## src/rtl/input_port_rx.sv

```systemverilog
// Serial input device: 8N1 receiver feeding a small FIFO whose head byte is INPR, with FGI as the input flag.
// Latency: a byte appears on INPR/FGI one cycle after its stop-bit sample, ~155 clk after the start edge at the pin.
// Backpressure: none toward the line; a byte arriving while full (and not popped that cycle) is dropped and sets overrun.
//
// Ports:
//   clk, rst             rising-edge clock, synchronous active-high reset
//   rx_serial            asynchronous serial line, idles high
//   inp_ack              one-cycle pop strobe from the CPU's INP instruction
//   err_clr              clears the sticky overrun / frame_err flags
//   INPR                 registered FIFO head byte, 0 when empty
//   FGI                  registered "FIFO non-empty" flag
//   overrun, frame_err   sticky error flags
module input_port_rx #(
  parameter int CLKS_PER_BIT = 16,
  parameter int FIFO_DEPTH   = 4,
  parameter int DATA_W       = 8
) (
  input  logic              clk,
  input  logic              rst,
  input  logic              rx_serial,
  input  logic              inp_ack,
  input  logic              err_clr,
  output logic [DATA_W-1:0] INPR,
  output logic              FGI,
  output logic              overrun,
  output logic              frame_err
);

  localparam int CNT_W = $clog2(CLKS_PER_BIT);
  localparam int BIT_W = (DATA_W > 1) ? $clog2(DATA_W) : 1;
  localparam int PTR_W = $clog2(FIFO_DEPTH);

  localparam logic [CNT_W-1:0] HALF_LAST = CNT_W'(CLKS_PER_BIT / 2 - 1);
  localparam logic [CNT_W-1:0] BIT_LAST  = CNT_W'(CLKS_PER_BIT - 1);
  localparam logic [BIT_W-1:0] LAST_BIT  = BIT_W'(DATA_W - 1);
  localparam logic [PTR_W:0]   FULL_CNT  = (PTR_W + 1)'(FIFO_DEPTH);
  localparam logic [PTR_W:0]   ONE_CNT   = (PTR_W + 1)'(1);

  typedef enum logic [1:0] {IDLE, START, DATA, STOP} state_t;

  // ---------------------------------------------------------------------------
  // Two-flop synchroniser; resets to the idle (high) line level so a reset
  // never looks like a start edge.
  // ---------------------------------------------------------------------------
  logic rx_meta;
  logic rx_s;

  always_ff @(posedge clk) begin
    if (rst) begin
      rx_meta <= 1'b1;
      rx_s    <= 1'b1;
    end else begin
      rx_meta <= rx_serial;
      rx_s    <= rx_meta;
    end
  end

  // ---------------------------------------------------------------------------
  // Receive FSM. The start bit is re-checked at its midpoint; from there every
  // later sample lands one full bit period on, i.e. near each bit's centre.
  // ---------------------------------------------------------------------------
  state_t            state;
  logic [CNT_W-1:0]  cnt;
  logic [BIT_W-1:0]  bit_idx;
  logic [DATA_W-1:0] shreg;

  always_ff @(posedge clk) begin
    if (rst) begin
      state   <= IDLE;
      cnt     <= '0;
      bit_idx <= '0;
      shreg   <= '0;
    end else begin
      case (state)
        IDLE: begin
          if (!rx_s) begin
            state <= START;
            cnt   <= '0;
          end
        end
        START: begin
          if (cnt == HALF_LAST) begin
            cnt     <= '0;
            bit_idx <= '0;
            // A line that has gone high again by mid-start-bit was a glitch.
            state   <= rx_s ? IDLE : DATA;
          end else begin
            cnt <= cnt + 1'b1;
          end
        end
        DATA: begin
          if (cnt == BIT_LAST) begin
            cnt   <= '0;
            shreg <= {rx_s, shreg[DATA_W-1:1]};  // LSB arrives first
            if (bit_idx == LAST_BIT) begin
              state <= STOP;
            end else begin
              bit_idx <= bit_idx + 1'b1;
            end
          end else begin
            cnt <= cnt + 1'b1;
          end
        end
        STOP: begin
          if (cnt == BIT_LAST) begin
            cnt   <= '0;
            state <= IDLE;
          end else begin
            cnt <= cnt + 1'b1;
          end
        end
        default: state <= IDLE;
      endcase
    end
  end

  // Stop-bit sample cycle: the completed byte is pushed or flagged right here.
  logic stop_sample;
  logic push_req;
  logic ferr_set;

  assign stop_sample = (state == STOP) && (cnt == BIT_LAST);
  assign push_req    = stop_sample && rx_s;
  assign ferr_set    = stop_sample && !rx_s;

  // ---------------------------------------------------------------------------
  // FIFO with a registered head (INPR). A pop frees a slot in the same cycle,
  // so a push that coincides with a pop is accepted even when full.
  // ---------------------------------------------------------------------------
  logic [DATA_W-1:0] mem [FIFO_DEPTH];
  logic [PTR_W-1:0]  wr_ptr;
  logic [PTR_W-1:0]  rd_ptr;
  logic [PTR_W-1:0]  rd_next;
  logic [PTR_W:0]    count;
  logic [PTR_W:0]    count_nxt;
  logic [DATA_W-1:0] head_nxt;
  logic              pop;
  logic              push_ok;
  logic              overflow;

  assign pop      = inp_ack && (count != '0);
  assign push_ok  = push_req && ((count != FULL_CNT) || pop);
  assign overflow = push_req && (count == FULL_CNT) && !pop;
  assign rd_next  = rd_ptr + 1'b1;

  always_comb begin
    count_nxt = count;
    case ({push_ok, pop})
      2'b10:   count_nxt = count + 1'b1;
      2'b01:   count_nxt = count - 1'b1;
      default: count_nxt = count;
    endcase
  end

  // The head only moves on a pop, or when a byte lands in an empty FIFO.
  // When the popped entry was the last one, a simultaneous push becomes the
  // new head directly since it is not yet readable from mem.
  always_comb begin
    head_nxt = INPR;
    if (pop) begin
      if (count > ONE_CNT) begin
        head_nxt = mem[rd_next];
      end else if (push_ok) begin
        head_nxt = shreg;
      end else begin
        head_nxt = '0;
      end
    end else if (push_ok && (count == '0)) begin
      head_nxt = shreg;
    end
  end

  always_ff @(posedge clk) begin
    if (push_ok) begin
      mem[wr_ptr] <= shreg;
    end
  end

  always_ff @(posedge clk) begin
    if (rst) begin
      wr_ptr    <= '0;
      rd_ptr    <= '0;
      count     <= '0;
      INPR      <= '0;
      FGI       <= 1'b0;
      overrun   <= 1'b0;
      frame_err <= 1'b0;
    end else begin
      if (push_ok) begin
        wr_ptr <= wr_ptr + 1'b1;
      end
      if (pop) begin
        rd_ptr <= rd_next;
      end
      count     <= count_nxt;
      INPR      <= head_nxt;
      FGI       <= (count_nxt != '0);
      // A new error in the same cycle as err_clr wins.
      overrun   <= overflow | (overrun & ~err_clr);
      frame_err <= ferr_set | (frame_err & ~err_clr);
    end
  end

endmodule

```

## config.mk

```make
export PLATFORM = ihp-sg13g2
export DESIGN_NAME = input_port_rx
export DESIGN_NICKNAME = d
export VERILOG_FILES = /design/src/rtl/input_port_rx.sv
export SDC_FILE = /design/constraint.sdc
export NUM_CORES = 1
export LEC_CHECK = 0
export BUFFER_PORTS_ARGS = -buffer_cell sg13g2_buf_2
export CAP_MARGIN = 10
export CORE_ASPECT_RATIO = 2
export CORE_UTILIZATION = 40
export CTS_BUF_LIST = sg13g2_buf_8
export DETAILED_ROUTE_END_ITERATION = 8
export SLEW_MARGIN = 20
export SYNTH_ARGS = -nofsm -noshare
export SYNTH_HDL_FRONTEND = slang
export SYNTH_SLANG_ARGS = --single-unit
```

## constraint.sdc

```tcl
create_clock -name clk -period 1.6 [get_ports clk]
set_clock_uncertainty 0.15 [all_clocks]
set_input_delay 0.08 -clock clk [delete_from_list [all_inputs] [get_ports clk]]
set_output_delay 0.08 -clock clk [all_outputs]
set_load 0.05 [all_outputs]
```

== After elaboration in Yosys (flattened, before gate mapping) ==
Memory sizes are Yosys's and may differ from the RTL's.
Index checks and enable logic that the tools add are counted.

* Bitwise logic cells: 5
* Reductions and logical operators: 21
* Add/subtract/negate cells: 6
* Eq/ne operators: 16
* Muxes and demuxes: 22
* Magnitude comparators: 1

{| class="wikitable"
|+ Operator list
! operator !! number
|-
| $mux 8 || 4
|-
| $mux 2 || 6
|-
| $mux 4 || 3
|-
| $ne 2x2->1 const B || 6
|-
| $pmux 3 s2 || 2
|-
| $pmux 4 s3 || 1
|-
| $mux 3 || 3
|-
| $logic_and 1x1->1 || 8
|-
| $pmux 2 s4 || 1
|-
| $add 3x1->3 const B || 2
|-
| $eq 2x2->1 const B || 3
|-
| $eq 3x3->1 const B || 2
|-
| $reduce_bool 3->1 || 2
|-
| $reduce_and 5->1 || 1
|-
| $add 2x1->2 const B || 2
|-
| $add 4x1->4 const B || 1
|-
| $eq 2x1->1 const B || 2
|-
| $eq 4x3->1 const B || 1
|-
| $eq 4x4->1 const B || 1
|-
| $reduce_and 4->1 || 1
|-
| $reduce_bool 2->1 || 2
|-
| $gt 3x1->1 const B || 1
|-
| $logic_not 3->1 || 1
|-
| $ne 3x3->1 const B || 1
|-
| 10 further kinds || 14
|}

* Memories kept: 1
* Input bits: 5
* RAM bits: 32
* Bits in registers: 37
* Output and inout port bits: 11
* Word-level logic and storage cells: 85

{| class="wikitable"
|+ Memories
! name !! depth !! bits a word !! read ports !! clocked after Yosys merged registers in !! write ports !! RTL line !! source
|-
| mem || 4 || 8 || 1 || 0 || 1 || 130 || <nowiki>logic [DATA_W-1:0] mem [FIFO_DEPTH];</nowiki>
|}

== Logic depth before layout (Yosys ltp) ==
Gate-level depths: netlist (run 1).

* Depth in word-level cells: 7
* Gate-level depth with buffers: 8
* Gate-level depth less buffers: 5

== Least setup slack after synthesis (run 1) ==
OpenSTA, ideal clock, no wires.

* Path kind: register -> register
* From: register cnt[0]
* To: memory mem[2][1]
* Clock period less this slack: 1.408 ns
* Slack: 0.192 ns
* Setup time: 0.122 ns
* Path buffers: 3
* Data required time: 1.328 ns
* Cell stages (with the launch flop): 9
* Arrival: 1.136 ns
* Path through: dfrbpq_1 > nand3_1 > buf_1 > or2_1 > buf_2 > nor2_2 > and3_1 > buf_4 > mux2_1

* Word-level cells in the longest chain between the ends: 6

{| class="wikitable"
|+ Ends and longest elaborated chain
! what !! RTL line !! source
|-
| start, declared || 63 || <nowiki>logic [CNT_W-1:0] cnt;</nowiki>
|-
| start signal, assigned || 88 || <nowiki>cnt <= cnt + 1'b1;</nowiki>
|-
| start signal, assigned || 101 || <nowiki>cnt <= cnt + 1'b1;</nowiki>
|-
| start signal, assigned || 109 || <nowiki>cnt <= cnt + 1'b1;</nowiki>
|-
| $eq 4x4->1 || 122 || <nowiki>assign stop_sample = (state == STOP) && (cnt == BIT_LAST);</nowiki>
|-
| $logic_and 1x1->1 || 122 ||
|-
| $logic_and 1x1->1 || 123 || <nowiki>assign push_req = stop_sample && rx_s;</nowiki>
|-
| $logic_and 1x1->1 || 142 || <nowiki>assign push_ok = push_req && ((count != FULL_CNT) || pop);</nowiki>
|-
| $mux 1 || 174 || <nowiki>if (push_ok) begin</nowiki>
|-
| $mux 1 (not written as such) || 175 || <nowiki>mem[wr_ptr] <= shreg;</nowiki>
|-
| end, declared || 130 ||
|}

No other way between the ends.

== Final worst setup path (run 1) ==
* From: register state[1]
* To: memory mem[3][6]

* Word-level cells in the longest chain between the ends: 6

{| class="wikitable"
|+ Ends and longest elaborated chain
! what !! RTL line !! source
|-
| start, declared || 62 || <nowiki>state_t state;</nowiki>
|-
| start signal, assigned || 86 || <nowiki>state <= rx_s ? IDLE : DATA;</nowiki>
|-
| $eq 2x2->1 || 122 ||
|-
| $logic_and 1x1->1 || 122 ||
|-
| $logic_and 1x1->1 || 123 ||
|-
| $logic_and 1x1->1 || 142 ||
|-
| $mux 1 || 174 ||
|-
| $mux 1 (not written as such) || 175 ||
|}

No other way between the ends.

==> results of run 1 <==
[synthesized netlist by cell type, types with 2 or more instances]
library cell and n:
sg13g2_xor2_1 2, sg13g2_nor3_2 3, sg13g2_or2_1 5, sg13g2_nor2_1 26
sg13g2_inv_1 7, sg13g2_nand3_1 5, sg13g2_nand4_1 3, sg13g2_a21o_1 2
sg13g2_o21ai_1 7, sg13g2_a221oi_1 9, sg13g2_nand3b_1 3, sg13g2_nor2_2 2
sg13g2_mux4_1 8, sg13g2_a22oi_1 5, sg13g2_nor3_1 16, sg13g2_dfrbpq_1 69
sg13g2_nor2b_1 4, sg13g2_buf_1 10, sg13g2_mux2_1 35, sg13g2_and3_1 2
sg13g2_buf_2 2, sg13g2_a21oi_1 20, sg13g2_xnor2_1 3, sg13g2_nand2_1 13
sg13g2_and2_1 2, sg13g2_buf_8 2, sg13g2_nand2b_1 10
[registers in the layout (all words and copies together) (netlist names)]
register,flops
overrun,1
wr_ptr,2
rx_meta,1
frame_err,1
state,2
FGI,1
rx_s,1
cnt,4
mem,32
INPR,8
bit_idx,3
rd_ptr,2
count,3
shreg,8
[area by class of cell]
class | count | area share (%)
clock inverter | 11 | 0.830
inverter | 7 | 0.528
tie | 69 | 6.94
sequential | 69 | 46.9
clock buffer | 17 | 5.56
multi-input combinational | 189 | 32.6
timing repair buffer | 49 | 6.64
[cell usage in the layout (no fill, tap or decap), types with 10 or more instances in the layout]
| master | n |
|---|---|
| sg13g2_buf_1 | 25 |
| sg13g2_nand2b_1 | 10 |
| sg13g2_nand2_1 | 13 |
| sg13g2_dfrbpq_1 | 69 |
| sg13g2_buf_2 | 17 |
| sg13g2_a21oi_1 | 20 |
| sg13g2_nor3_1 | 16 |
| sg13g2_buf_8 | 21 |
| sg13g2_nor2_1 | 26 |
| sg13g2_mux2_1 | 35 |
| sg13g2_inv_1 | 18 |
| sg13g2_tiehi | 69 |
[worst min-delay path: stages]
cell            delay, ps
sg13g2_buf_2          100
sg13g2_o21ai_1         70
sg13g2_nor2_1          60
sg13g2_nor3_1          50
[per-stage QoR]
step	cells	setup WS, ps	area [sq um]	util, %	hold slack, ps
6_report	411	189	7210	49.6	14.1
5_1_grt	411	72.3	7210	49.6	43.7
4_1_cts	407	80.9	7170	49.3	0.758
3_5_place_dp	376	101	6660	45.8	97.7
3_3_place_gp	376	117	6660	45.8	95.7
2_1_floorplan	349	192	6420	-	35.2
[logic make-up (layout without fill, tap and decap cells)]
| group | Yosys count | count (layout) | synth area share [%] |
|---|---|---|---|
| AND/OR/NAND/NOR | 97 | 97 | 14.7 |
| flip-flops | 69 | 69 | 57.0 |
| AO/OA/AOI/OAI | 44 | 44 | 7.92 |
| multiplexers | 43 | 43 | 15.8 |
| buffers and inverters | 22 | 84 | 3.21 |
| XOR/XNOR | 5 | 5 | 1.22 |
| other | 1 | 69 | 0.122 |
[per-layer routing]
layer | up-vias | global-route usage, % | wire length [microns] | part of all wire [%]
Metal5 | - | 0 | 0 | 0
Metal4 | 0 | 0.0734 | 537 | 5.6
Metal3 | 65 | 7.48 | 3300 | 34
Metal2 | 1048 | 16.8 | 5730 | 60
Metal1 | 1250 | - | - | -
[path summary, 6_finish.rpt]
path,slack [ps],end
setup / recovery,190,mem[3][6]
hold / removal,10,FGI
setup reg to reg,190,mem[3][6]
hold reg to reg,130,rx_s
[what timing repair did]
| item | in CTS | in global routing |
|---|---|---|
| setup buffers | 0 | 4 |
| hold buffers | 3 | 0 |
| setup endpoints to repair | 0 | 7 |
| hold endpoints to repair | 7 | 0 |
[power groups by stage]
| stage | logic [mW] | registers, mW | clock network (mW) |
|---|---|---|---|
| floorplan | 0.0381 | 2.36 | 0 |
| global placement | 0.0484 | 2.36 | 0 |
| detailed placement | 0.0487 | 2.36 | 0 |
| CTS | 0.0532 | 2.34 | 1.31 |
| global route | 0.0645 | 2.34 | 1.37 |
| finish | 0.0554 | 2.34 | 1.28 |
==> impl_results.html, run 1 <==
<table>
<tr><th>Metric</th><th>Value</th></tr>
<tr><th colspan="2">STA</th></tr>
<tr><td>Number of endpoints failing setup at the final stage</td><td>0</td></tr>
<tr><td>Post-layout min period</td><td>1410 ps</td></tr>
<tr><td>Worst slew pin tran</td><td>351 ps</td></tr>
<tr><td>Unrepaired setup endpoints after global routing</td><td>no</td></tr>
<tr><td>Final worst-path cycle share</td><td>88.2%</td></tr>
<tr><td>Hold Vio Cnt, Final</td><td>0</td></tr>
<tr><td>Sum of negative setup slack</td><td>0 ps</td></tr>
<tr><td>Number of slew-limit violations in the final report</td><td>0</td></tr>
<tr><td>Peak Freq</td><td>709 MHz</td></tr>
<tr><td>Slew margin rel.</td><td>86.0%</td></tr>
<tr><td>Max-fanout violation count</td><td>1</td></tr>
<tr><th colspan="2">Global routing</th></tr>
<tr><td>Number of antenna violations at the first check in global routing</td><td>0</td></tr>
<tr><td>Overall fraction of global-route tracks in use</td><td>5.85%</td></tr>
<tr><td>Number of global-route vias before repair</td><td>2,445</td></tr>
<tr><td>Pin count of the biggest net entering global routing</td><td>17</td></tr>
<tr><td>Global-route wire length before repair</td><td>15.8 mm</td></tr>
<tr><td>Grt ovf</td><td>0</td></tr>
<tr><th colspan="2">Clock network</th></tr>
<tr><td>Root Buffer Master</td><td>sg13g2_buf_8</td></tr>
<tr><td>CTS tree</td><td>built</td></tr>
<tr><td>Worst-case clock buffer depth</td><td>2</td></tr>
<tr><td>Number of cells upsized or downsized after cts</td><td>0</td></tr>
<tr><td>CTS buffer count</td><td>17</td></tr>
<tr><td>Reg clk slew, reported paths</td><td>30 ps</td></tr>
<tr><td>Sinks on the clock net</td><td>69</td></tr>
<tr><td>Clock latency on the worst-skew pair</td><td>230 ps</td></tr>
<tr><td>Number of H-tree levels</td><td>4</td></tr>
<tr><th colspan="2">Power and ir drop</th></tr>
<tr><td>Comb pwr share</td><td>1.5%</td></tr>
<tr><td>Overall power consumption</td><td>3.67 mW</td></tr>
<tr><td>Power per standard cell area</td><td>509 mW/mm^2</td></tr>
<tr><td>Cell internal power dissipation</td><td>3.15 mW</td></tr>
<tr><td>Leak Pwr</td><td>493 nW</td></tr>
<tr><td>Net switching power</td><td>0.529 mW</td></tr>
<tr><td>Sw Ratio</td><td>14.4%</td></tr>
<tr><td>Sequential cell fraction of total power</td><td>63.7%</td></tr>
<tr><td>Max rail drop VDD</td><td>2280 uV</td></tr>
<tr><td>Portion of total power attributed to the clock network</td><td>34.8%</td></tr>
<tr><th colspan="2">Floorplan</th></tr>
<tr><td>Number of placement rows</td><td>45</td></tr>
<tr><td>Number of well-tap cells placed</td><td>0</td></tr>
<tr><td>Core area</td><td>0.0145 sq mm</td></tr>
<tr><td>Vertical extent of the die</td><td>207 microns</td></tr>
<tr><td>Overall die width</td><td>121 microns</td></tr>
<tr><td>DIE AREA</td><td>0.0251 sq mm</td></tr>
<tr><td>Top-Level Pins</td><td>16</td></tr>
<tr><td>Starting density of the core</td><td>40.8%</td></tr>
<tr><th colspan="2">Run status</th></tr>
<tr><td>Violated checks</td><td>max-fanout violations</td></tr>
<tr><td>Run status</td><td>complete, but fails checks</td></tr>
<tr><th colspan="2">Setup path</th></tr>
<tr><td>Largest stage delay, worst path</td><td>190 ps</td></tr>
<tr><td>Type of element capturing the critical path</td><td>flip-flop</td></tr>
<tr><td>Data arrival at the endpoint of the critical path</td><td>1370 ps</td></tr>
<tr><td>Reg2reg start</td><td>state[1]</td></tr>
<tr><td>Critical path peak fanout</td><td>8</td></tr>
<tr><td>Critical path, cell by cell</td><td>nand4_1 -&gt; buf_1 -&gt; or2_1 -&gt; nor2_2 -&gt; nand3_1 -&gt; buf_2 -&gt; mux2_1</td></tr>
<tr><td>Critical Path Start</td><td>state[1]</td></tr>
<tr><td>Top Family by Delay on Critical Path</td><td>simple AND/OR/NAND/NOR gates</td></tr>
<tr><td>Type of the worst setup path</td><td>flip-flop to flip-flop</td></tr>
<tr><td>Required time of the critical path</td><td>1560 ps</td></tr>
<tr><td>Logic depth of the worst register-to-register path</td><td>7</td></tr>
<tr><td>CP bufs+invs</td><td>2</td></tr>
<tr><td>Number of gates on the worst path with buffers counted</td><td>7</td></tr>
<tr><td>Crit start category</td><td>flip-flop</td></tr>
<tr><td>Crit-path slowest cell</td><td>sg13g2_dfrbpq_1</td></tr>
<tr><th colspan="2">Cells and area</th></tr>
<tr><td>Storage cell area</td><td>0.00338 sq mm</td></tr>
<tr><td>Growth of design area from synthesis to finish</td><td>21.6%</td></tr>
<tr><td># nets final</td><td>407</td></tr>
<tr><td>Diode insertion count for antenna repair</td><td>0</td></tr>
<tr><td>Layout cell share with drive strength beyond 1</td><td>10.9%</td></tr>
<tr><td>Fill cells</td><td>832</td></tr>
<tr><td>Area taken by multi-input logic gates</td><td>0.00235 sq mm</td></tr>
<tr><th colspan="2">Placed design</th></tr>
<tr><td>Final estimated routing congestion in global placement</td><td>0.436</td></tr>
<tr><td>Final HPWL from detailed placement</td><td>7.22 mm</td></tr>
<tr><td>Buffers added on ports</td><td>15</td></tr>
<tr><th colspan="2">Synth</th></tr>
<tr><td>Synth Instances</td><td>281</td></tr>
<tr><td>Top cell type's share of synthesized area</td><td>57.0%</td></tr>
<tr><td>Post-synth design cell area</td><td>0.00593 sq mm</td></tr>
<tr><td>Most area-hungry cell type in the Yosys netlist</td><td>sg13g2_dfrbpq_1</td></tr>
<tr><td>Synthesis Warnings</td><td>1</td></tr>
<tr><td>Number of distinct library cells after synthesis</td><td>33</td></tr>
<tr><td>Synth area leaders</td><td>sg13g2_dfrbpq_1 57%, sg13g2_mux2_1 11%, sg13g2_mux4_1 5.1%, sg13g2_nor2_1 3.2%, sg13g2_a21oi_1 3.1%</td></tr>
<tr><td>Most common flop cell mapped by yosys</td><td>sg13g2_dfrbpq_1</td></tr>
<tr><td>Average cell area after synthesis</td><td>21.1 sq um</td></tr>
<tr><td>Proportion of synthesized chip area in sequential cells</td><td>57.0%</td></tr>
<tr><td>Post-synthesis register bit count</td><td>69</td></tr>
<tr><th colspan="2">Route</th></tr>
<tr><td>Wirelength per Cell</td><td>23.3 microns</td></tr>
<tr><td>Number of DRC markers in iteration 0</td><td>118</td></tr>
<tr><td>Post-detailed-route via-to-cell ratio</td><td>5.75</td></tr>
<tr><td>Total Routed Length</td><td>9.57 mm</td></tr>
<tr><td>Length of the first detailed-routing pass in iterations</td><td>4</td></tr>
<tr><td>Number of antenna-violating nets in the routed design</td><td>0</td></tr>
<tr><td>Final routed DRC violation total</td><td>0</td></tr>
<tr><td>Total number of vias</td><td>2,363</td></tr>
<tr><th colspan="2">Hold path</th></tr>
<tr><td>Type of the tightest min-delay check</td><td>input port to flip-flop</td></tr>
<tr><td>Worst hold start</td><td>inp_ack</td></tr>
<tr><td>Hold path depth</td><td>4</td></tr>
<tr><th colspan="2">Flow run</th></tr>
<tr><td>Max-Cap Viols</td><td>0</td></tr>
</table>
Power figures use the tool's default switching activity.
==> inputs of run 2 (changes only) <==
==> constraint.sdc (replaced) <==
create_clock -name clk -period 1.5 [get_ports clk]
set_clock_uncertainty 0.15 [all_clocks]
set_input_delay 0.075 -clock clk [delete_from_list [all_inputs] [get_ports clk]]
set_output_delay 0.075 -clock clk [all_outputs]
set_load 0.05 [all_outputs]
==> impl_results.html, run 2 (synthesis results as in run 1) <==
<table>
<tr><th>Metric</th><th>Value</th></tr>
<tr><th colspan="2">Run status</th></tr>
<tr><td>Violated checks</td><td>max-fanout violations</td></tr>
<tr><td>Run status</td><td>complete, but fails checks</td></tr>
<tr><th colspan="2">Cells and area</th></tr>
<tr><td>Finished Layout Cells</td><td>418</td></tr>
<tr><td>Growth of design area from synthesis to finish</td><td>22.8%</td></tr>
<tr><td>Fill cells</td><td>828</td></tr>
<tr><td>Flip-flop count of the largest register after layout</td><td>32</td></tr>
<tr><td>Layout Cell Area excl Fill</td><td>0.00728 sq mm</td></tr>
<tr><td>Leading cell types in the layout, fill and taps excluded</td><td>69 x sg13g2_dfrbpq_1, 69 x sg13g2_tiehi, 35 x sg13g2_mux2_1</td></tr>
<tr><td>Storage cell area</td><td>0.00338 sq mm</td></tr>
<tr><td>Diode insertion count for antenna repair</td><td>0</td></tr>
<tr><td>Registers with the most flip-flops</td><td>mem: 32 flops, INPR: 8 flops, shreg: 8 flops</td></tr>
<tr><td>Finished Core Util</td><td>50.1%</td></tr>
<tr><td># nets final</td><td>414</td></tr>
<tr><td>Area taken by multi-input logic gates</td><td>0.00235 sq mm</td></tr>
<tr><td>Layout cell share with drive strength beyond 1</td><td>11.2%</td></tr>
<tr><td>Top reg by flops</td><td>mem</td></tr>
<tr><th colspan="2">Route</th></tr>
<tr><td>Total Routed Length</td><td>9.76 mm</td></tr>
<tr><td>Post-detailed-route via-to-cell ratio</td><td>5.68</td></tr>
<tr><td>Final routed DRC violation total</td><td>0</td></tr>
<tr><td>Length of the first detailed-routing pass in iterations</td><td>4</td></tr>
<tr><td>Wirelength per Cell</td><td>23.4 microns</td></tr>
<tr><td>Total number of vias</td><td>2,375</td></tr>
<tr><td>Number of DRC markers in iteration 0</td><td>116</td></tr>
<tr><td>Number of antenna-violating nets in the routed design</td><td>0</td></tr>
<tr><th colspan="2">Floorplan</th></tr>
<tr><td>Core area</td><td>0.0145 sq mm</td></tr>
<tr><td>Top-Level Pins</td><td>16</td></tr>
<tr><td>Number of placement rows</td><td>45</td></tr>
<tr><td>Vertical extent of the die</td><td>207 microns</td></tr>
<tr><td>DIE AREA</td><td>0.0251 sq mm</td></tr>
<tr><td>Overall die width</td><td>121 microns</td></tr>
<tr><td>Starting density of the core</td><td>40.8%</td></tr>
<tr><td>Number of well-tap cells placed</td><td>0</td></tr>
<tr><th colspan="2">Setup path</th></tr>
<tr><td>Reg2Reg Setup Slack</td><td>80 ps</td></tr>
<tr><td>Worst flop-to-flop path endpoint</td><td>INPR[0]</td></tr>
<tr><td>Type of the worst setup path</td><td>flip-flop to flip-flop</td></tr>
<tr><td>Data arrival at the endpoint of the critical path</td><td>1360 ps</td></tr>
<tr><td>Crit start category</td><td>flip-flop</td></tr>
<tr><td>Required time of the critical path</td><td>1440 ps</td></tr>
<tr><td>Type of element capturing the critical path</td><td>flip-flop</td></tr>
<tr><td>Critical path peak fanout</td><td>8</td></tr>
<tr><td>Reg2reg start</td><td>state[1]</td></tr>
<tr><td>Logic depth of the worst register-to-register path</td><td>7</td></tr>
<tr><th colspan="2">Clock network</th></tr>
<tr><td>Worst-case clock buffer depth</td><td>2</td></tr>
<tr><td>Clock latency on the worst-skew pair</td><td>230 ps</td></tr>
<tr><td>Root Buffer Master</td><td>sg13g2_buf_8</td></tr>
<tr><td>CTS tree</td><td>built</td></tr>
<tr><td>CTS buffer count</td><td>17</td></tr>
<tr><td>Sinks on the clock net</td><td>69</td></tr>
<tr><td>Number of H-tree levels</td><td>4</td></tr>
<tr><td>Reg clk slew, reported paths</td><td>30 ps</td></tr>
<tr><th colspan="2">Placed design</th></tr>
<tr><td>Final HPWL from detailed placement</td><td>7.32 mm</td></tr>
<tr><td>Placement-stage cell area</td><td>0.00675 sq mm</td></tr>
<tr><td>Final estimated routing congestion in global placement</td><td>0.436</td></tr>
<tr><td>Pre-CTS setup slack</td><td>71.1 ps</td></tr>
<tr><td>Buffers added on ports</td><td>15</td></tr>
<tr><td>Cell count after placement</td><td>385</td></tr>
<tr><th colspan="2">Hold path</th></tr>
<tr><td>Hold path depth</td><td>1</td></tr>
<tr><td>Worst hold endpoint</td><td>rx_s</td></tr>
<tr><td>Worst hold start</td><td>rx_meta</td></tr>
<tr><td>Type of the tightest min-delay check</td><td>flip-flop to flip-flop</td></tr>
<tr><th colspan="2">STA</th></tr>
<tr><td>Peak Freq</td><td>706 MHz</td></tr>
<tr><td>Crit path setup slack, layout</td><td>82.7 ps</td></tr>
<tr><td>Post-layout min period</td><td>1420 ps</td></tr>
<tr><td>Slew margin rel.</td><td>86.6%</td></tr>
<tr><td>Sum of negative setup slack</td><td>0 ps</td></tr>
<tr><td>Final worst-path cycle share</td><td>94.5%</td></tr>
<tr><td>Max-fanout violation count</td><td>1</td></tr>
<tr><td>Unrepaired setup endpoints after global routing</td><td>no</td></tr>
<tr><td>Post-route worst hold slack</td><td>131 ps</td></tr>
<tr><td>Number of endpoints failing setup at the final stage</td><td>0</td></tr>
<tr><td>Hold Vio Cnt, Final</td><td>0</td></tr>
<tr><td>Number of slew-limit violations in the final report</td><td>0</td></tr>
<tr><td>Worst slew pin tran</td><td>335 ps</td></tr>
<tr><th colspan="2">Global routing</th></tr>
<tr><td>Grt ovf</td><td>0</td></tr>
<tr><td>Overall fraction of global-route tracks in use</td><td>5.94%</td></tr>
<tr><td>Number of antenna violations at the first check in global routing</td><td>0</td></tr>
<tr><td>Pin count of the biggest net entering global routing</td><td>17</td></tr>
<tr><td>Number of global-route vias before repair</td><td>2,353</td></tr>
<tr><td>Global-route wire length before repair</td><td>15.7 mm</td></tr>
<tr><th colspan="2">Power and ir drop</th></tr>
<tr><td>Power per standard cell area</td><td>538 mW/mm^2</td></tr>
<tr><td>Leak Pwr</td><td>488 nW</td></tr>
<tr><td>Max rail drop VDD</td><td>3490 uV</td></tr>
<tr><td>Overall power consumption</td><td>3.92 mW</td></tr>
<tr><th colspan="2">Flow run</th></tr>
<tr><td>Max-Cap Viols</td><td>0</td></tr>
</table>
-- run 2: cell count changes in the layout (fill, tap and decap cells not counted), sizes merged --
| cell | before | now |
|---|---|---|
| dlygate4sd3 | 3 | 4 |
| buf | 63 | 69 |
-- run 2: routing by layer --
metal,wire length [microns],vias up,track usage (%)
Metal1,-,1275,-
Metal2,6020,1043,17.8
Metal3,3300,57,6.85
Metal4,446,0,0.294
Metal5,0,-,0
-- run 2: area by class of cell --
cell class | count | area share, %
multi-input cells | 189 | 32.3
tie cells | 69 | 6.88
clock inverters | 11 | 0.822
inverters | 7 | 0.523
repair buffers | 56 | 7.53
flip-flops and latches | 69 | 46.4
clock buffers | 17 | 5.51
-- run 2: repair_timing --
item	4_1_cts	5_1_grt
endpoints found under the setup margin	0	7
hold endpoints to repair	5	1
hold buffers	3	1
setup buffers	0	1
resized for setup	0	1
-- run 2: power by group --
group	internal, mW	switching [mW]
Clock	0.845	0.515
Combinational	0.0200	0.0437
Sequential	2.49	0.00160
-- run 2: worst max-delay path, stage by stage (launching register included) --
cell and delay, ps:
sg13g2_dfrbpq_1 180, sg13g2_nand4_1 130, sg13g2_buf_2 120, sg13g2_or2_1 130, sg13g2_buf_1 120, sg13g2_a21oi_2 180
sg13g2_a221oi_1 140, sg13g2_nor3_1 130
-- run 2: worst max path at each step --
stage                     startpoint         to  slack (ps)  depth (start not counted)
after CTS                     cnt[3]    INPR[0]          50                          7
after global placement        cnt[2]    INPR[5]         120                          6
after floorplan               cnt[0]  mem[2][1]          90                          8
final                       state[1]    INPR[0]          80                          7
after detailed placement      cnt[3]    INPR[0]          70                          7
after global routing        state[1]    INPR[4]           3                          7
==> inputs of run 3 (changes only) <==
--- a/config.mk
+++ b/config.mk
@@ -8,9 +8,11 @@
 export BUFFER_PORTS_ARGS = -buffer_cell sg13g2_buf_2
 export CAP_MARGIN = 10
 export CORE_ASPECT_RATIO = 2
+export CORE_MARGIN = 17
 export CORE_UTILIZATION = 40
 export CTS_BUF_LIST = sg13g2_buf_8
 export DETAILED_ROUTE_END_ITERATION = 8
+export MAX_ROUTING_LAYER = Metal4
 export SLEW_MARGIN = 20
 export SYNTH_ARGS = -nofsm -noshare
 export SYNTH_HDL_FRONTEND = slang
==> impl_results.html, run 3 (synthesis results as in run 1) <==
<table>
<tr><th>Metric</th><th>Value</th></tr>
<tr><th colspan="2">Run status</th></tr>
<tr><td>Run status</td><td>complete, but fails checks</td></tr>
<tr><td>Violated checks</td><td>max-fanout violations</td></tr>
<tr><th colspan="2">Setup path</th></tr>
<tr><td>Type of element capturing the critical path</td><td>flip-flop</td></tr>
<tr><td>Crit start category</td><td>flip-flop</td></tr>
<tr><td>Worst flop-to-flop path endpoint</td><td>INPR[6]</td></tr>
<tr><td>Required time of the critical path</td><td>1440 ps</td></tr>
<tr><td>Type of the worst setup path</td><td>flip-flop to flip-flop</td></tr>
<tr><td>Reg2reg start</td><td>cnt[1]</td></tr>
<tr><td>Data arrival at the endpoint of the critical path</td><td>1320 ps</td></tr>
<tr><td>CP bufs+invs</td><td>1</td></tr>
<tr><td>Top Family by Delay on Critical Path</td><td>simple AND/OR/NAND/NOR gates</td></tr>
<tr><td>Largest stage delay, worst path</td><td>220 ps</td></tr>
<tr><td>Critical path peak fanout</td><td>8</td></tr>
<tr><td>Critical path, cell by cell</td><td>nand3_1 -&gt; or2_1 -&gt; buf_1 -&gt; a21oi_2 -&gt; a221oi_1 -&gt; nor3_1</td></tr>
<tr><td>Reg2Reg Setup Slack</td><td>120 ps</td></tr>
<tr><td>Logic depth of the worst register-to-register path</td><td>6</td></tr>
<tr><td>Crit-path slowest cell</td><td>sg13g2_dfrbpq_1</td></tr>
<tr><th colspan="2">Cells and area</th></tr>
<tr><td>Layout cell share with drive strength beyond 1</td><td>11.5%</td></tr>
<tr><td># nets final</td><td>405</td></tr>
<tr><td>Leading cell types in the layout, fill and taps excluded</td><td>69 x sg13g2_dfrbpq_1, 69 x sg13g2_tiehi, 35 x sg13g2_mux2_1</td></tr>
<tr><td>Storage cell area</td><td>0.00338 sq mm</td></tr>
<tr><td>Registers with the most flip-flops</td><td>mem: 32 flops, INPR: 8 flops, shreg: 8 flops</td></tr>
<tr><td>Finished Layout Cells</td><td>409</td></tr>
<tr><td>Growth of design area from synthesis to finish</td><td>21.3%</td></tr>
<tr><td>Fill cells</td><td>833</td></tr>
<tr><td>Flip-flop count of the largest register after layout</td><td>32</td></tr>
<tr><td>Diode insertion count for antenna repair</td><td>0</td></tr>
<tr><td>Top reg by flops</td><td>mem</td></tr>
<tr><td>Area taken by multi-input logic gates</td><td>0.00236 sq mm</td></tr>
<tr><th colspan="2">Floorplan</th></tr>
<tr><td>Overall die width</td><td>120 microns</td></tr>
<tr><td>Core area</td><td>0.0145 sq mm</td></tr>
<tr><td>DIE AREA</td><td>0.0248 sq mm</td></tr>
<tr><td>Vertical extent of the die</td><td>206 microns</td></tr>
<tr><td>Number of well-tap cells placed</td><td>0</td></tr>
<tr><td>Number of placement rows</td><td>45</td></tr>
<tr><td>Starting density of the core</td><td>40.8%</td></tr>
<tr><td>Top-Level Pins</td><td>16</td></tr>
<tr><th colspan="2">STA</th></tr>
<tr><td>Sum of negative setup slack</td><td>0 ps</td></tr>
<tr><td>Max-fanout violation count</td><td>1</td></tr>
<tr><td>Post-layout min period</td><td>1380 ps</td></tr>
<tr><td>Unrepaired setup endpoints after global routing</td><td>no</td></tr>
<tr><td>Slew margin rel.</td><td>86.4%</td></tr>
<tr><td>Final worst-path cycle share</td><td>92.1%</td></tr>
<tr><td>Worst slew pin tran</td><td>340 ps</td></tr>
<tr><td>Crit path setup slack, layout</td><td>119 ps</td></tr>
<tr><td>Number of endpoints failing setup at the final stage</td><td>0</td></tr>
<tr><td>Number of slew-limit violations in the final report</td><td>0</td></tr>
<tr><td>Hold Vio Cnt, Final</td><td>0</td></tr>
<tr><td>Peak Freq</td><td>724 MHz</td></tr>
<tr><th colspan="2">Route</th></tr>
<tr><td>Post-detailed-route via-to-cell ratio</td><td>5.66</td></tr>
<tr><td>Length of the first detailed-routing pass in iterations</td><td>4</td></tr>
<tr><td>Number of antenna-violating nets in the routed design</td><td>0</td></tr>
<tr><td>Number of DRC markers in iteration 0</td><td>77</td></tr>
<tr><td>Final routed DRC violation total</td><td>0</td></tr>
<tr><td>Total number of vias</td><td>2,315</td></tr>
<tr><td>Wirelength per Cell</td><td>23.3 microns</td></tr>
<tr><td>Total Routed Length</td><td>9.54 mm</td></tr>
<tr><th colspan="2">Clock network</th></tr>
<tr><td>Clock latency on the worst-skew pair</td><td>230 ps</td></tr>
<tr><td>Number of H-tree levels</td><td>4</td></tr>
<tr><td>Sinks on the clock net</td><td>69</td></tr>
<tr><td>CTS buffer count</td><td>17</td></tr>
<tr><td>Worst-case clock buffer depth</td><td>2</td></tr>
<tr><td>CTS tree</td><td>built</td></tr>
<tr><td>Reg clk slew, reported paths</td><td>30 ps</td></tr>
<tr><td>Root Buffer Master</td><td>sg13g2_buf_8</td></tr>
<tr><th colspan="2">Hold path</th></tr>
<tr><td>Worst hold endpoint</td><td>FGI</td></tr>
<tr><td>Type of the tightest min-delay check</td><td>input port to flip-flop</td></tr>
<tr><td>Hold path depth</td><td>4</td></tr>
<tr><td>Worst hold start</td><td>inp_ack</td></tr>
<tr><th colspan="2">Flow run</th></tr>
<tr><td>Max-Cap Viols</td><td>0</td></tr>
<tr><th colspan="2">Power and ir drop</th></tr>
<tr><td>Leak Pwr</td><td>493 nW</td></tr>
<tr><td>Power per standard cell area</td><td>543 mW/mm^2</td></tr>
<tr><td>Max rail drop VDD</td><td>3460 uV</td></tr>
<tr><th colspan="2">Global routing</th></tr>
<tr><td>Metal2 GRT Util</td><td>17.5%</td></tr>
<tr><td>Number of global-route vias before repair</td><td>2,474</td></tr>
<tr><td>Overall fraction of global-route tracks in use</td><td>8.17%</td></tr>
<tr><td>Grt ovf</td><td>0</td></tr>
<tr><td>Metal3 Use GR</td><td>7.24%</td></tr>
<tr><td>Most Crowded Layer GR</td><td>Metal2</td></tr>
<tr><td>Global-route wire length before repair</td><td>15.8 mm</td></tr>
<tr><td>Pin count of the biggest net entering global routing</td><td>17</td></tr>
<tr><td>Metal4 usage in global routing</td><td>0%</td></tr>
<tr><td>Number of antenna violations at the first check in global routing</td><td>0</td></tr>
<tr><th colspan="2">Placed design</th></tr>
<tr><td>Cell count after placement</td><td>378</td></tr>
<tr><td>Buffers added on ports</td><td>15</td></tr>
<tr><td>Final estimated routing congestion in global placement</td><td>0.544</td></tr>
<tr><td>Pre-CTS setup slack</td><td>129 ps</td></tr>
<tr><td>Final HPWL from detailed placement</td><td>7.29 mm</td></tr>
</table>
[run 3: cell types whose count changed in the layout (fill, tap and decap cells not counted)]
cell / previous run / this run
sg13g2_nor2b_1: 4 / 3
sg13g2_buf_8: 21 / 20
sg13g2_nor2b_2: 0 / 1
sg13g2_dlygate4sd3_1: 4 / 3
sg13g2_buf_1: 29 / 22
[run 3: worst max-delay path by stage]
stage	cells past startpoint	slack (ps)	startpoint	end
floorplan	8	90	cnt[0]	mem[2][1]
global placement	7	150	state[1]	mem[2][1]
detailed placement	6	130	cnt[1]	shreg[1]
CTS	6	100	cnt[1]	shreg[1]
global route	7	0.1	state[1]	INPR[2]
finish	6	120	cnt[1]	INPR[6]
[run 3: report_power, final]
group | total [mW] | switching, mW | internal [mW]
clock | 1.35 | 0.510 | 0.845
combinational | 0.0612 | 0.0429 | 0.0182
sequential | 2.49 | 0.00177 | 2.49
[run 3: tightest hold or removal path: cells and delay by family]
| kind | cells | cell delay, ps |
|---|---|---|
| AND/OR/NAND/NOR | 2 | 110 |
| buffers and inverters | 1 | 100 |
| AO/OA/AOI/OAI | 1 | 80 |
[run 3: repair_timing]
action	in CTS	in global routing
hold buffers	3	0
setup buffers	0	0
endpoints found under the hold margin	3	0
endpoints found under the setup margin	0	6
gates resized for setup	0	1
[run 3: cell type report]
| cell class | count | share of cell area [%] |
|---|---|---|
| Timing Repair Buffer | 47 | 6.36 |
| Inverter | 7 | 0.530 |
| Clock buffer | 17 | 5.57 |
| Sequential cell | 69 | 47.0 |
| Tie cell | 69 | 6.96 |
| Multi-Input combinational cell | 189 | 32.8 |
| Clock inverter | 11 | 0.832 |
[run 3: per-layer routing]
metal / wire (microns) / part of all wire, %
Metal3: 3290 / 34
Metal4: 219 / 2.3
Metal5: 0 / 0
Metal2: 6030 / 63
[run 3: metrics by stage]
stage	power [mW]	util, %	hold slack (ps)	area [sq um]
after floorplan	2.56	-	30.2	6420
after global placement	2.57	46.0	91.2	6680
after detailed placement	2.57	46.0	95.1	6680
after CTS	3.93	49.5	8.57	7190
after global routing	4.02	49.5	26.4	7190
final	3.91	49.5	22.2	7190
